<file path="src/rtl/alu_design.sv">
// alu_design: registered arithmetic/logical ALU with operand qualification.
// Single-cycle ops update all outputs on the next enabled edge. The two
// multiply ops take two enabled edges, and outputs hold in between.
module alu_design #(
    parameter int DW = 8,
    parameter int CW = 4
) (
    input  logic            clk_i,
    input  logic            rst_n_i,
    input  logic            ce_i,
    input  logic            mode_i,
    input  logic [CW-1:0]   cmd_i,
    input  logic [1:0]      inp_valid_i,
    input  logic            cin_i,
    input  logic [DW-1:0]   opa_i,
    input  logic [DW-1:0]   opb_i,
    output logic [2*DW-1:0] res_o,
    output logic            cout_o,
    output logic            err_o,
    output logic            oflow_o,
    output logic            g_o,
    output logic            l_o,
    output logic            e_o
);

    localparam int SW = (DW > 1) ? $clog2(DW) : 1;

    // Arithmetic command codes
    localparam logic [CW-1:0] A_ADD    = CW'(0);
    localparam logic [CW-1:0] A_SUB    = CW'(1);
    localparam logic [CW-1:0] A_ADDC   = CW'(2);
    localparam logic [CW-1:0] A_SUBC   = CW'(3);
    localparam logic [CW-1:0] A_INCA   = CW'(4);
    localparam logic [CW-1:0] A_DECA   = CW'(5);
    localparam logic [CW-1:0] A_INCB   = CW'(6);
    localparam logic [CW-1:0] A_DECB   = CW'(7);
    localparam logic [CW-1:0] A_CMP    = CW'(8);
    localparam logic [CW-1:0] A_MULINC = CW'(9);
    localparam logic [CW-1:0] A_MULSHL = CW'(10);
    localparam logic [CW-1:0] A_SADD   = CW'(11);
    localparam logic [CW-1:0] A_SSUB   = CW'(12);

    // Logical command codes
    localparam logic [CW-1:0] L_AND    = CW'(0);
    localparam logic [CW-1:0] L_NAND   = CW'(1);
    localparam logic [CW-1:0] L_OR     = CW'(2);
    localparam logic [CW-1:0] L_NOR    = CW'(3);
    localparam logic [CW-1:0] L_XOR    = CW'(4);
    localparam logic [CW-1:0] L_XNOR   = CW'(5);
    localparam logic [CW-1:0] L_NOTA   = CW'(6);
    localparam logic [CW-1:0] L_NOTB   = CW'(7);
    localparam logic [CW-1:0] L_SHR1A  = CW'(8);
    localparam logic [CW-1:0] L_SHL1A  = CW'(9);
    localparam logic [CW-1:0] L_SHR1B  = CW'(10);
    localparam logic [CW-1:0] L_SHL1B  = CW'(11);
    localparam logic [CW-1:0] L_ROL    = CW'(12);
    localparam logic [CW-1:0] L_ROR    = CW'(13);

    localparam logic [DW:0]   ONE_W    = (DW+1)'(1);
    localparam logic [SW:0]   DW_L     = (SW+1)'(DW);

    typedef enum logic {ST_IDLE, ST_MUL} state_t;

    state_t            state_q;
    logic [2*DW-1:0]   res_q;
    logic              cout_q, err_q, oflow_q, g_q, l_q, e_q;
    logic [DW:0]       mulA_q, mulB_q;

    logic [2*DW-1:0]   res_d;
    logic              cout_d, err_d, oflow_d, g_d, l_d, e_d;
    logic [DW:0]       mulA_d, mulB_d;
    logic              startMul, needA, needB, known, opsOk;

    logic [DW:0]       aExt, bExt, cinExt, sA, sB;
    logic [DW:0]       sum, sumC, diff, diffC, sSum, sDiff;
    logic [SW-1:0]     rotAmt;
    logic [SW:0]       rotInv;
    logic [DW-1:0]     rolOut, rorOut;
    logic              rotErr;
    logic [2*DW-1:0]   prod;

    function automatic logic [2*DW-1:0] zxW(input logic [DW:0] v);
        zxW = {{(DW-1){1'b0}}, v};
    endfunction

    function automatic logic [2*DW-1:0] zxN(input logic [DW-1:0] v);
        zxN = {{DW{1'b0}}, v};
    endfunction

    assign aExt   = {1'b0, opa_i};
    assign bExt   = {1'b0, opb_i};
    assign cinExt = {{DW{1'b0}}, cin_i};
    assign sA     = {opa_i[DW-1], opa_i};
    assign sB     = {opb_i[DW-1], opb_i};
    assign sum    = aExt + bExt;
    assign sumC   = aExt + bExt + cinExt;
    assign diff   = aExt - bExt;
    assign diffC  = aExt - bExt - cinExt;
    assign sSum   = sA + sB;
    assign sDiff  = sA - sB;
    assign rotAmt = opb_i[SW-1:0];
    assign rotInv = DW_L - {1'b0, rotAmt};
    assign rolOut = (opa_i << rotAmt) | (opa_i >> rotInv);
    assign rorOut = (opa_i >> rotAmt) | (opa_i << rotInv);
    assign rotErr = (opb_i >> SW) != '0;
    assign prod   = {{(DW-1){1'b0}}, mulA_q} * {{(DW-1){1'b0}}, mulB_q};

    // Decode the sampled command into next-state outputs or a multiply start
    always_comb begin
        res_d    = '0;
        cout_d   = 1'b0;
        err_d    = 1'b0;
        oflow_d  = 1'b0;
        g_d      = 1'b0;
        l_d      = 1'b0;
        e_d      = 1'b0;
        startMul = 1'b0;
        mulA_d   = aExt + ONE_W;
        mulB_d   = bExt + ONE_W;
        needA    = 1'b1;
        needB    = 1'b1;
        known    = 1'b1;
        if (mode_i) begin
            case (cmd_i)
                A_ADD:    begin res_d = zxW(sum);  cout_d = sum[DW];  end
                A_SUB:    begin res_d = zxW(diff); oflow_d = aExt < bExt; end
                A_ADDC:   begin res_d = zxW(sumC); cout_d = sumC[DW]; end
                A_SUBC:   begin res_d = zxW(diffC); oflow_d = aExt < (bExt + cinExt); end
                A_INCA:   begin res_d = zxW(aExt + ONE_W); needB = 1'b0; end
                A_DECA:   begin res_d = zxW(aExt - ONE_W); needB = 1'b0; end
                A_INCB:   begin res_d = zxW(bExt + ONE_W); needA = 1'b0; end
                A_DECB:   begin res_d = zxW(bExt - ONE_W); needA = 1'b0; end
                A_CMP:    begin g_d = opa_i > opb_i; l_d = opa_i < opb_i; e_d = opa_i == opb_i; end
                A_MULINC: startMul = 1'b1;
                A_MULSHL: begin
                    startMul = 1'b1;
                    mulA_d   = {1'b0, opa_i[DW-2:0], 1'b0};
                    mulB_d   = bExt;
                end
                A_SADD, A_SSUB: begin
                    res_d   = zxW((cmd_i == A_SADD) ? sSum : sDiff);
                    oflow_d = (cmd_i == A_SADD) ? (sSum[DW] != sSum[DW-1])
                                                : (sDiff[DW] != sDiff[DW-1]);
                    g_d = $signed(opa_i) >  $signed(opb_i);
                    l_d = $signed(opa_i) <  $signed(opb_i);
                    e_d = opa_i == opb_i;
                end
                default:  known = 1'b0;
            endcase
        end else begin
            case (cmd_i)
                L_AND:    res_d = zxN(opa_i & opb_i);
                L_NAND:   res_d = zxN(~(opa_i & opb_i));
                L_OR:     res_d = zxN(opa_i | opb_i);
                L_NOR:    res_d = zxN(~(opa_i | opb_i));
                L_XOR:    res_d = zxN(opa_i ^ opb_i);
                L_XNOR:   res_d = zxN(~(opa_i ^ opb_i));
                L_NOTA:   begin res_d = zxN(~opa_i); needB = 1'b0; end
                L_NOTB:   begin res_d = zxN(~opb_i); needA = 1'b0; end
                L_SHR1A:  begin res_d = zxN({1'b0, opa_i[DW-1:1]}); needB = 1'b0; end
                L_SHL1A:  begin res_d = zxN({opa_i[DW-2:0], 1'b0}); needB = 1'b0; end
                L_SHR1B:  begin res_d = zxN({1'b0, opb_i[DW-1:1]}); needA = 1'b0; end
                L_SHL1B:  begin res_d = zxN({opb_i[DW-2:0], 1'b0}); needA = 1'b0; end
                L_ROL:    begin res_d = zxN(rolOut); err_d = rotErr; end
                L_ROR:    begin res_d = zxN(rorOut); err_d = rotErr; end
                default:  known = 1'b0;
            endcase
        end
        opsOk = (!needA || inp_valid_i[0]) && (!needB || inp_valid_i[1]);
        if (!known || !opsOk) begin
            res_d    = '0;
            cout_d   = 1'b0;
            oflow_d  = 1'b0;
            g_d      = 1'b0;
            l_d      = 1'b0;
            e_d      = 1'b0;
            err_d    = 1'b1;
            startMul = 1'b0;
        end
    end

    // Output registers and the two-edge multiply sequencer
    always_ff @(posedge clk_i or negedge rst_n_i) begin
        if (!rst_n_i) begin
            state_q <= ST_IDLE;
            res_q   <= '0;
            cout_q  <= 1'b0;
            err_q   <= 1'b0;
            oflow_q <= 1'b0;
            g_q     <= 1'b0;
            l_q     <= 1'b0;
            e_q     <= 1'b0;
            mulA_q  <= '0;
            mulB_q  <= '0;
        end else if (ce_i) begin
            case (state_q)
                ST_IDLE: begin
                    if (startMul) begin
                        mulA_q  <= mulA_d;
                        mulB_q  <= mulB_d;
                        state_q <= ST_MUL;
                    end else begin
                        res_q   <= res_d;
                        cout_q  <= cout_d;
                        err_q   <= err_d;
                        oflow_q <= oflow_d;
                        g_q     <= g_d;
                        l_q     <= l_d;
                        e_q     <= e_d;
                    end
                end
                ST_MUL: begin
                    res_q   <= prod;
                    cout_q  <= 1'b0;
                    err_q   <= 1'b0;
                    oflow_q <= 1'b0;
                    g_q     <= 1'b0;
                    l_q     <= 1'b0;
                    e_q     <= 1'b0;
                    state_q <= ST_IDLE;
                end
                default: state_q <= ST_IDLE;
            endcase
        end
    end

    assign res_o   = res_q;
    assign cout_o  = cout_q;
    assign err_o   = err_q;
    assign oflow_o = oflow_q;
    assign g_o     = g_q;
    assign l_o     = l_q;
    assign e_o     = e_q;

endmodule

</file>
<file path="config.mk">
export PLATFORM = ihp-sg13g2
export DESIGN_NAME = alu_design
export DESIGN_NICKNAME = d
export VERILOG_FILES = /design/src/rtl/alu_design.sv
export SDC_FILE = /design/constraint.sdc
export NUM_CORES = 1
export LEC_CHECK = 0
export BUFFER_PORTS_ARGS = -buffer_cell sg13g2_buf_2
export CAP_MARGIN = 20
export CELL_PAD_IN_SITES_DETAIL_PLACEMENT = 1
export CELL_PAD_IN_SITES_GLOBAL_PLACEMENT = 1
export CORE_MARGIN = 17
export CORE_UTILIZATION = 42
export DETAILED_ROUTE_END_ITERATION = 8
export MAX_ROUTING_LAYER = Metal4
export PLACE_DENSITY_LB_ADDON = 0.2
export SKIP_CTS_REPAIR_TIMING = 1
export SYNTH_ARGS = -nofsm -noshare
export SYNTH_HDL_FRONTEND = slang
export SYNTH_SLANG_ARGS = --single-unit
</file>
<file path="constraint.sdc">
create_clock -name clk_i -period 3.9 [get_ports clk_i]
set_input_delay 0.195 -clock clk_i [delete_from_list [all_inputs] [get_ports clk_i]]
set_output_delay 0.195 -clock clk_i [all_outputs]
set_load 0.01 [all_outputs]
</file>
==> run metrics, run 1 <==
outcome completed; Top FF cell, synth dfrbpq_1; CTS H-tree depth 3; Tmin final 3.552 ns; Die X 228.0 µm; Worst-Skew Late Latency 0.18 ns; n_diodes 0; R2R cell count 21; hold endpoint state_q; antenna-violating nets left 0; multi-input logic area 0.01228 mm²; Core ar. 0.03656 mm²; Total Routing Usage GR 14.96%; reg2reg setup slack 0.35 ns; I/O pin cnt 49; Iter 0 DRT Violations 757; Avg WL per Cell 29.09 µm; Max Clock Freq 0.2815 GHz; critical-path cell with the highest stage delay o21ai_1; vias in the first global route 9,926; num rows 50; Critical Path AT 3.59 ns; P_leak 1.163 µW; post-synthesis register bit count 41; PD cells 119.1 mW/mm²; Layout area overhead 3.158%; DRC 0; initial core utilization 43.22%; via count 10,063; Die H 228.0 µm; VDD IR-drop max 3.122 mV; final hold viol count 0; Hold WS 0.1928 ns; combinational family with the most area after synthesis simple AND/OR/NAND/NOR gates; synth warn 1; die area 0.05196 mm²; Via-to-Cell Ratio 6.786; crit start category flop; RSZ-0062 raised after global routing yes; Worst slew margin 72.15%; cell area after layout 0.01630 mm²; global placement routability congestion 0.6430; CP peak stage delay 0.28 ns; initial antenna violation count 0; Placement Cell Area 0.01598 mm²; compound-gate portion of the synthesized area 24.29%; fin crit share 91.09%; total gr overflow 0; post-detail-place hpwl 35,760 µm; endpoints failing setup 0; IO buf count 48; post-layout power 1941 µW; Crit Path Class reg -> reg; CP most frequent cell o21ai_1; number of iterations in the first detailed-routing pass 5; CP Capture Type flop; sequential share of the synthesized area 12.71%; Worst-Margin Slew 0.6982 ns; Max Cap Viol 0; largest net degree at the start of global routing 9; Net Count, Synth 1,439; post-synthesis xor/xnor area fraction 16.81%; overall routed net length 43,140 µm; final net count 1,505; clock buffer depth 2; CTS Root Buffer Type buf_8; hold depth 2; Hold Path Class in -> reg; setup TNS 0 ns; hold path startpoint ce_i; Worst R2R End res_o[14]; most frequent cell after synthesis nand2_1; largest area contributor in the netlist dfrbpq_1; Syn Inst Count 1,412; top cell type's share of synthesized area 12.71%; CTS Buf Count 9; layout cell share with drive strength beyond 1 4.788%; Unique masters post-synth 37; largest cells by area after synthesis dfrbpq_1, xnor2_1, nand2_1; critical path cell sequence buf_1 -> buf_1 -> a22oi_1 -> o21ai_1 -> xnor2_1 -> xnor2_1 -> xnor2_1 -> o21ai_1 -> nand2_1 -> o21ai_1 -> a21oi_2 -> a221oi_1 -> nand2_1 -> o21ai_1 -> nand2_2 -> a21oi_1 -> o21ai_1 -> or3_1 -> and3_2 -> xnor2_1 -> o21ai_1; Worst-path clk slew 0.03 ns; delay-heaviest family, CP compound AO/OA/AOI/OAI gates; first-pass GRT wire length 66,800 µm; max-fanout violation count 0; origin of the critical flop-to-flop path mulB_q[0]; CP required 3.94 ns; mux cell area share after synthesis 5.869%; CTS Sinks 41; Filler cells 2,922; CTS tree built; crit-path max FO 8; CP bufs+invs 2; area taken by flip-flops and latches 0.002009 mm²; synth cell count leaders nand2_1, o21ai_1, xnor2_1; Syn Std Cell Area 0.01580 mm²; max-slew violations 0; Worst Clk Skew 0.004265 ns; n_taps 0; simple-gate share of the synthesized area 30.76%; mean post-synth cell area 11.19 µm²
## layout by cell type (no fill, tap or decap), types with 6 or more instances in the layout
master | Yosys | routed
a21o_1 | 20 | 20
a21oi_1 | 96 | 96
a221oi_1 | 39 | 39
a22oi_1 | 50 | 50
and2_1 | 27 | 27
buf_1 | 110 | 143
buf_2 | 12 | 50
buf_8 | 8 | 9
dfrbpq_1 | 41 | 41
inv_1 | 49 | 56
mux2_1 | 28 | 28
mux4_1 | 11 | 11
nand2_1 | 217 | 217
nand2b_1 | 21 | 21
nand3_1 | 40 | 40
nand3b_1 | 8 | 8
nand4_1 | 30 | 30
nor2_1 | 117 | 117
nor2b_1 | 27 | 27
nor3_1 | 36 | 36
nor4_1 | 10 | 10
o21ai_1 | 172 | 172
or2_1 | 28 | 28
or3_1 | 6 | 6
xnor2_1 | 128 | 128
xor2_1 | 55 | 55
## routing by layer
metal   vias to the layer above  GRT usage [%]  routed length, µm
Metal4                        0          1.319               3031
Metal3                      343          15.45              17430
Metal5                        -              -                  0
Metal2                     4689          27.98              22680
Metal1                     5031              -                  -
## worst max path at each step
stage	startpoint	end	slack, ns	depth (start not counted)
after floorplan	mulB_q[3]	res_o[14]	0.96	22
after global placement	mulB_q[4]	res_o[14]	0.51	20
after detailed placement	mulB_q[5]	res_o[14]	0.31	20
after CTS	mulB_q[5]	res_o[14]	0.30	20
after global routing	mulB_q[0]	res_o[14]	-0.009	21
final	mulB_q[0]	res_o[14]	0.35	21
## through the flow
| step | util (%) | cells | setup slack (ns) |
|---|---|---|---|
| finish | 44.58 | 1483 | 0.3477 |
| floorplan | - | 1412 | 0.9623 |
| CTS | 44.39 | 1474 | 0.2950 |
| detailed placement | 43.71 | 1458 | 0.3079 |
| global placement | 43.71 | 1458 | 0.5065 |
| global route | 44.58 | 1483 | -0.009151 |
## logic make-up (layout without fill, tap and decap cells)
logic type / count (synthesis) / after routing
muxes: 39 / 39
and+or+nand+nor: 582 / 582
AOI/OAI and AO/OA: 380 / 380
xor gates and xnor gates: 183 / 183
buffers and inverters: 187 / 258
DFF: 41 / 41
## sequential cells by signal (all words and copies together) (netlist names)
signal,cells
res_o,16
mulA_q,9
mulB_q,9
cout_o,1
e_o,1
err_o,1
g_o,1
l_o,1
oflow_o,1
state_q,1
## cell type report
class	instances	area share [%]
clock buffers	9	1.302
clock inverters	7	0.2338
inverters	49	1.636
multi-input cells	1184	75.35
flip-flops and latches	41	12.32
repair buffers	193	9.151
## where the power goes
part           internal (µW)  switching (µW)
Combinational            368             611
Sequential               629            35.2
Clock                    175             122
Total                   1170             767
No activity file was read; power rests on OpenSTA's default activity.
==> run 2: changes to the inputs <==
Settings changed: GPL_TIMING_DRIVEN set to 0.
==> run 2 against run 1 <==
  * Count of clock-buffer cells in the layout is the same
  * Sequential share of layout area shrank 0.79 points
  * Hold slack gained 0.0039 ns
  * Largest power group unchanged
  * Critical endpoint unchanged
  * Via count grew 11%
  * Register-to-register slack lost 0.16 ns
  * Maximum frequency shrank 4.4%
==> run metrics, run 2 (synthesized netlist as in run 1, its figures left out) <==
outcome completed; Metal3 routed WL 20,160 µm; Worst-Margin Slew 0.5847 ns; Worst slew margin 76.68%; setup TNS 0 ns; overall routed net length 52,090 µm; Iter 0 DRT Violations 993; Via-to-Cell Ratio 6.959; n_diodes 0; global placement routability congestion 0.7466; Layout area overhead 10.20%; num rows 50; WL Metal2 26,270 µm; total gr overflow 0; fin crit share 95.29%; largest net degree at the start of global routing 9; Hold Path Class in -> reg; most frequent cells in the layout buf_1, nand2_1, o21ai_1; Metal4 wire length 5658 µm; I/O pin cnt 49; crit-path max FO 8; CTS Sinks 41; PD cells 122.7 mW/mm²; fin util 47.62%; CP Capture Type flop; Total Routing Usage GR 17.97%; Core ar. 0.03656 mm²; delay-heaviest family, CP compound AO/OA/AOI/OAI gates; Die H 228.0 µm; commonest non-fill, non-tap cell in the layout buf_1; CP most frequent cell buf_2; Die X 228.0 µm; max-slew violations 0; IO buf count 31; Critical Path AT 3.76 ns; DRC 0; Avg WL per Cell 32.56 µm; Worst-Skew Late Latency 0.18 ns; Worst-path clk slew 0.03 ns; max-fanout violation count 0; Max Cap Viol 0; final net count 1,622; initial core utilization 43.22%; Hold WS 0.1967 ns; clock buffer depth 2; via count 11,135; CTS Root Buffer Type buf_8; vias in the first global route 10,829; Max Clock Freq 0.2691 GHz; VDD IR-drop max 4.191 mV; antenna-violating nets left 0; Crit Path Class reg -> reg; first-pass GRT wire length 77,460 µm; CP required 3.94 ns; CTS H-tree depth 3; post-detail-place hpwl 43,280 µm; Worst Clk Skew 0.005988 ns; crit start category flop; number of iterations in the first detailed-routing pass 5; P_leak 1.093 µW; CP bufs+invs 7; max FFs per register 16; CP peak stage delay 0.24 ns; Tmin final 3.716 ns; initial antenna violation count 0; n_taps 0; layout cell share with drive strength beyond 1 6.313%; die area 0.05196 mm²; critical-path cell with the highest stage delay dfrbpq_1; final hold viol count 0; CTS Buf Count 9; endpoints failing setup 0; CTS tree built
==> run 2: routing by layer <==
| layer | up-vias | share of wire (%) | global-route usage (%) |
|---|---|---|---|
| Metal1 | 5263 | - | - |
| Metal2 | 5312 | 50 | 34.09 |
| Metal3 | 560 | 39 | 17.80 |
| Metal4 | 0 | 11 | 2.075 |
| Metal5 | - | 0 | - |
==> run 2: final timing paths <==
path                                start   endpoint  slack (ns)  depth (start not counted)
min in group asynchronous         rst_n_i  mulA_q[0]        0.50                          2
worst min register to register  res_o[11]  res_o[11]        0.28                          2
max in group asynchronous         rst_n_i   res_o[6]        2.70                          5
worst min-delay path                 ce_i    state_q        0.20                          2
worst max-delay path            mulB_q[3]  res_o[14]        0.18                         26
worst max register to register  mulB_q[3]  res_o[14]        0.18                         26
==> run 2: stage by stage <==
stage,cell area [µm²],instances,setup slack [ns],power [µW]
floorplan,15800,1412,0.9623,1428
global placement,16080,1443,0.4123,1678
global route,17410,1600,-0.1081,2263
detailed placement,16860,1551,-0.1355,1760
finish,17410,1600,0.1837,2137
CTS,17120,1567,-0.1542,2068
==> run 2: layout make-up <==
cell class | instances | area, µm²
buffer | 138 | 1246
clock inverter | 7 | 38.10
multi-input combinational | 1184 | 12300
sequential | 41 | 2009
fill | 2921 | 19150
timing repair buffer | 172 | 1337
inverter | 49 | 266.7
clock buffer | 9 | 212.3
==> run 2: report_power, final <==
group / internal (µW) / total [µW] / switching [µW]
registers: 629 / 645 / 16.0
clock network: 175 / 301 / 125
logic: 466 / 1190 / 724
total: 1270 / 2140 / 866
==> run 2: worst reg2reg max path, stage delays in order, from the launching register on <==
cell and delay (ns):
dfrbpq_1 0.24, buf_16 0.11, buf_2 0.13, buf_2 0.13
buf_4 0.13, nand2_1 0.07, xor2_1 0.14, xor2_1 0.20
nand2_1 0.08, a221oi_1 0.17, xnor2_1 0.15, xor2_1 0.18
xor2_1 0.13, buf_2 0.11, buf_2 0.13, a221oi_1 0.10
a221oi_1 0.17, buf_2 0.13, nand3b_1 0.09, o21ai_1 0.16
nand2_2 0.11, a21oi_1 0.09, o21ai_1 0.12, or3_1 0.18
and3_2 0.11, xnor2_1 0.11, o21ai_1 0.11
==> run 3: changes to the inputs <==
Settings changed: RECOVER_POWER set to 100.
==> run 3 against run 2 <==
  * Clock skew about the same
  * Non-clock buffer count unchanged
  * Register-to-register slack about the same
  * Sequential power about the same
==> run metrics, run 3 (synthesized netlist as in run 1, its figures left out) <==
CTS Sinks 41; clock buffer depth 2; Metal4 wire length 5815 µm; Tmin final 3.714 ns; Total Routing Usage GR 17.97%; CTS H-tree depth 3; Iter 0 DRT Violations 1,043; number of iterations in the first detailed-routing pass 5; Placement Cell Area 0.01686 mm²; WL Metal2 26,060 µm; CP most frequent cell buf_2; n_diodes 0; DP Worst Slack -0.1355 ns; Die H 228.0 µm; num rows 50; n_taps 0; final hold viol count 0; Crit Path Class reg -> reg; Core ar. 0.03656 mm²; I/O pin cnt 49; cell area after layout 0.01737 mm²; Worst-path clk slew 0.03 ns; Die X 228.0 µm; final net count 1,622; largest net degree at the start of global routing 9; CTS Buf Count 9; first-pass GRT wire length 77,460 µm; Max Clock Freq 0.2692 GHz; Hold WS 0.1947 ns; IO buf count 31; overall routed net length 52,060 µm; Layout area overhead 9.922%; CTS tree built; CP peak stage delay 0.24 ns; CP bufs+invs 7; CP required 3.94 ns; endpoints failing setup 0; post-detail-place hpwl 43,280 µm; via count 11,143; critical-path cell with the highest stage delay dfrbpq_1; VDD IR-drop max 3.294 mV; delay-heaviest family, CP compound AO/OA/AOI/OAI gates; Worst-Margin Slew 0.5924 ns; Worst-Skew Late Latency 0.18 ns; PD cells 122.8 mW/mm²; PnR worst setup slack 0.1858 ns; layout cell share with drive strength beyond 1 4.813%; commonest non-fill, non-tap cell in the layout buf_1; Via-to-Cell Ratio 6.964; DRC 0; CTS Root Buffer Type buf_8; Critical Path AT 3.75 ns; max-slew violations 0; Worst slew margin 76.38%; antenna-violating nets left 0; vias in the first global route 10,829; max FFs per register 16; total gr overflow 0; initial core utilization 43.22%; global placement routability congestion 0.7466; most frequent cells in the layout buf_1, nand2_1, o21ai_1; Avg WL per Cell 32.54 µm; crit-path max FO 8; fin crit share 95.23%; Metal3 routed WL 20,180 µm; max-fanout violation count 0; Worst Clk Skew 0.005795 ns; CP Capture Type flop; Hold Path Class in -> reg; die area 0.05196 mm²; crit start category flop; initial antenna violation count 0; outcome completed; P_leak 1.092 µW; Max Cap Viol 0
[run 3: changes by cell type in the layout (fill, tap and decap cells not counted)]
cell | before | now
buf_2 | 59 | 35
buf_1 | 234 | 258
[run 3: stage by stage]
step	instances	setup TNS (ns)	utilization, %	power (µW)
after floorplan	1412	0	-	1428
after global routing	1600	-0.2065	47.50	2260
final	1600	0	47.50	2133
after global placement	1443	0	43.99	1678
after CTS	1567	-0.2453	46.81	2068
after detailed placement	1551	-0.2165	46.13	1760
[run 3: layer usage]
| metal | share of wire (%) | vias to the layer above | GRT usage, % |
|---|---|---|---|
| Metal1 | - | 5268 | - |
| Metal2 | 50 | 5290 | 34.09 |
| Metal3 | 39 | 585 | 17.80 |
| Metal4 | 11 | 0 | 2.075 |
| Metal5 | 0 | - | - |
[run 3: worst paths after layout]
kind,startpoint,to,slack (ns),depth (start not counted)
max,mulB_q[3],res_o[14],0.19,26
min,ce_i,state_q,0.19,2
max reg2reg,mulB_q[3],res_o[14],0.19,26
min reg2reg,res_o[11],res_o[11],0.28,2
max in group asynchronous,rst_n_i,res_o[6],2.67,5
min in group asynchronous,rst_n_i,mulA_q[0],0.53,2
[run 3: area by class of cell]
type                    count  area (µm²)
plain buffers             138        1246
clock buffers               9       212.3
clock inverters             7       38.10
fillers                  2936       19190
inverters                  49       266.7
multi-input cells        1184       12300
flip-flops and latches     41        2009
repair buffers            172        1294
[run 3: power breakdown]
part	switching (µW)	total [µW]	internal [µW]
logic	724	1190	463
registers	15.8	645	629
clock network	125	301	175
total	865	2130	1270
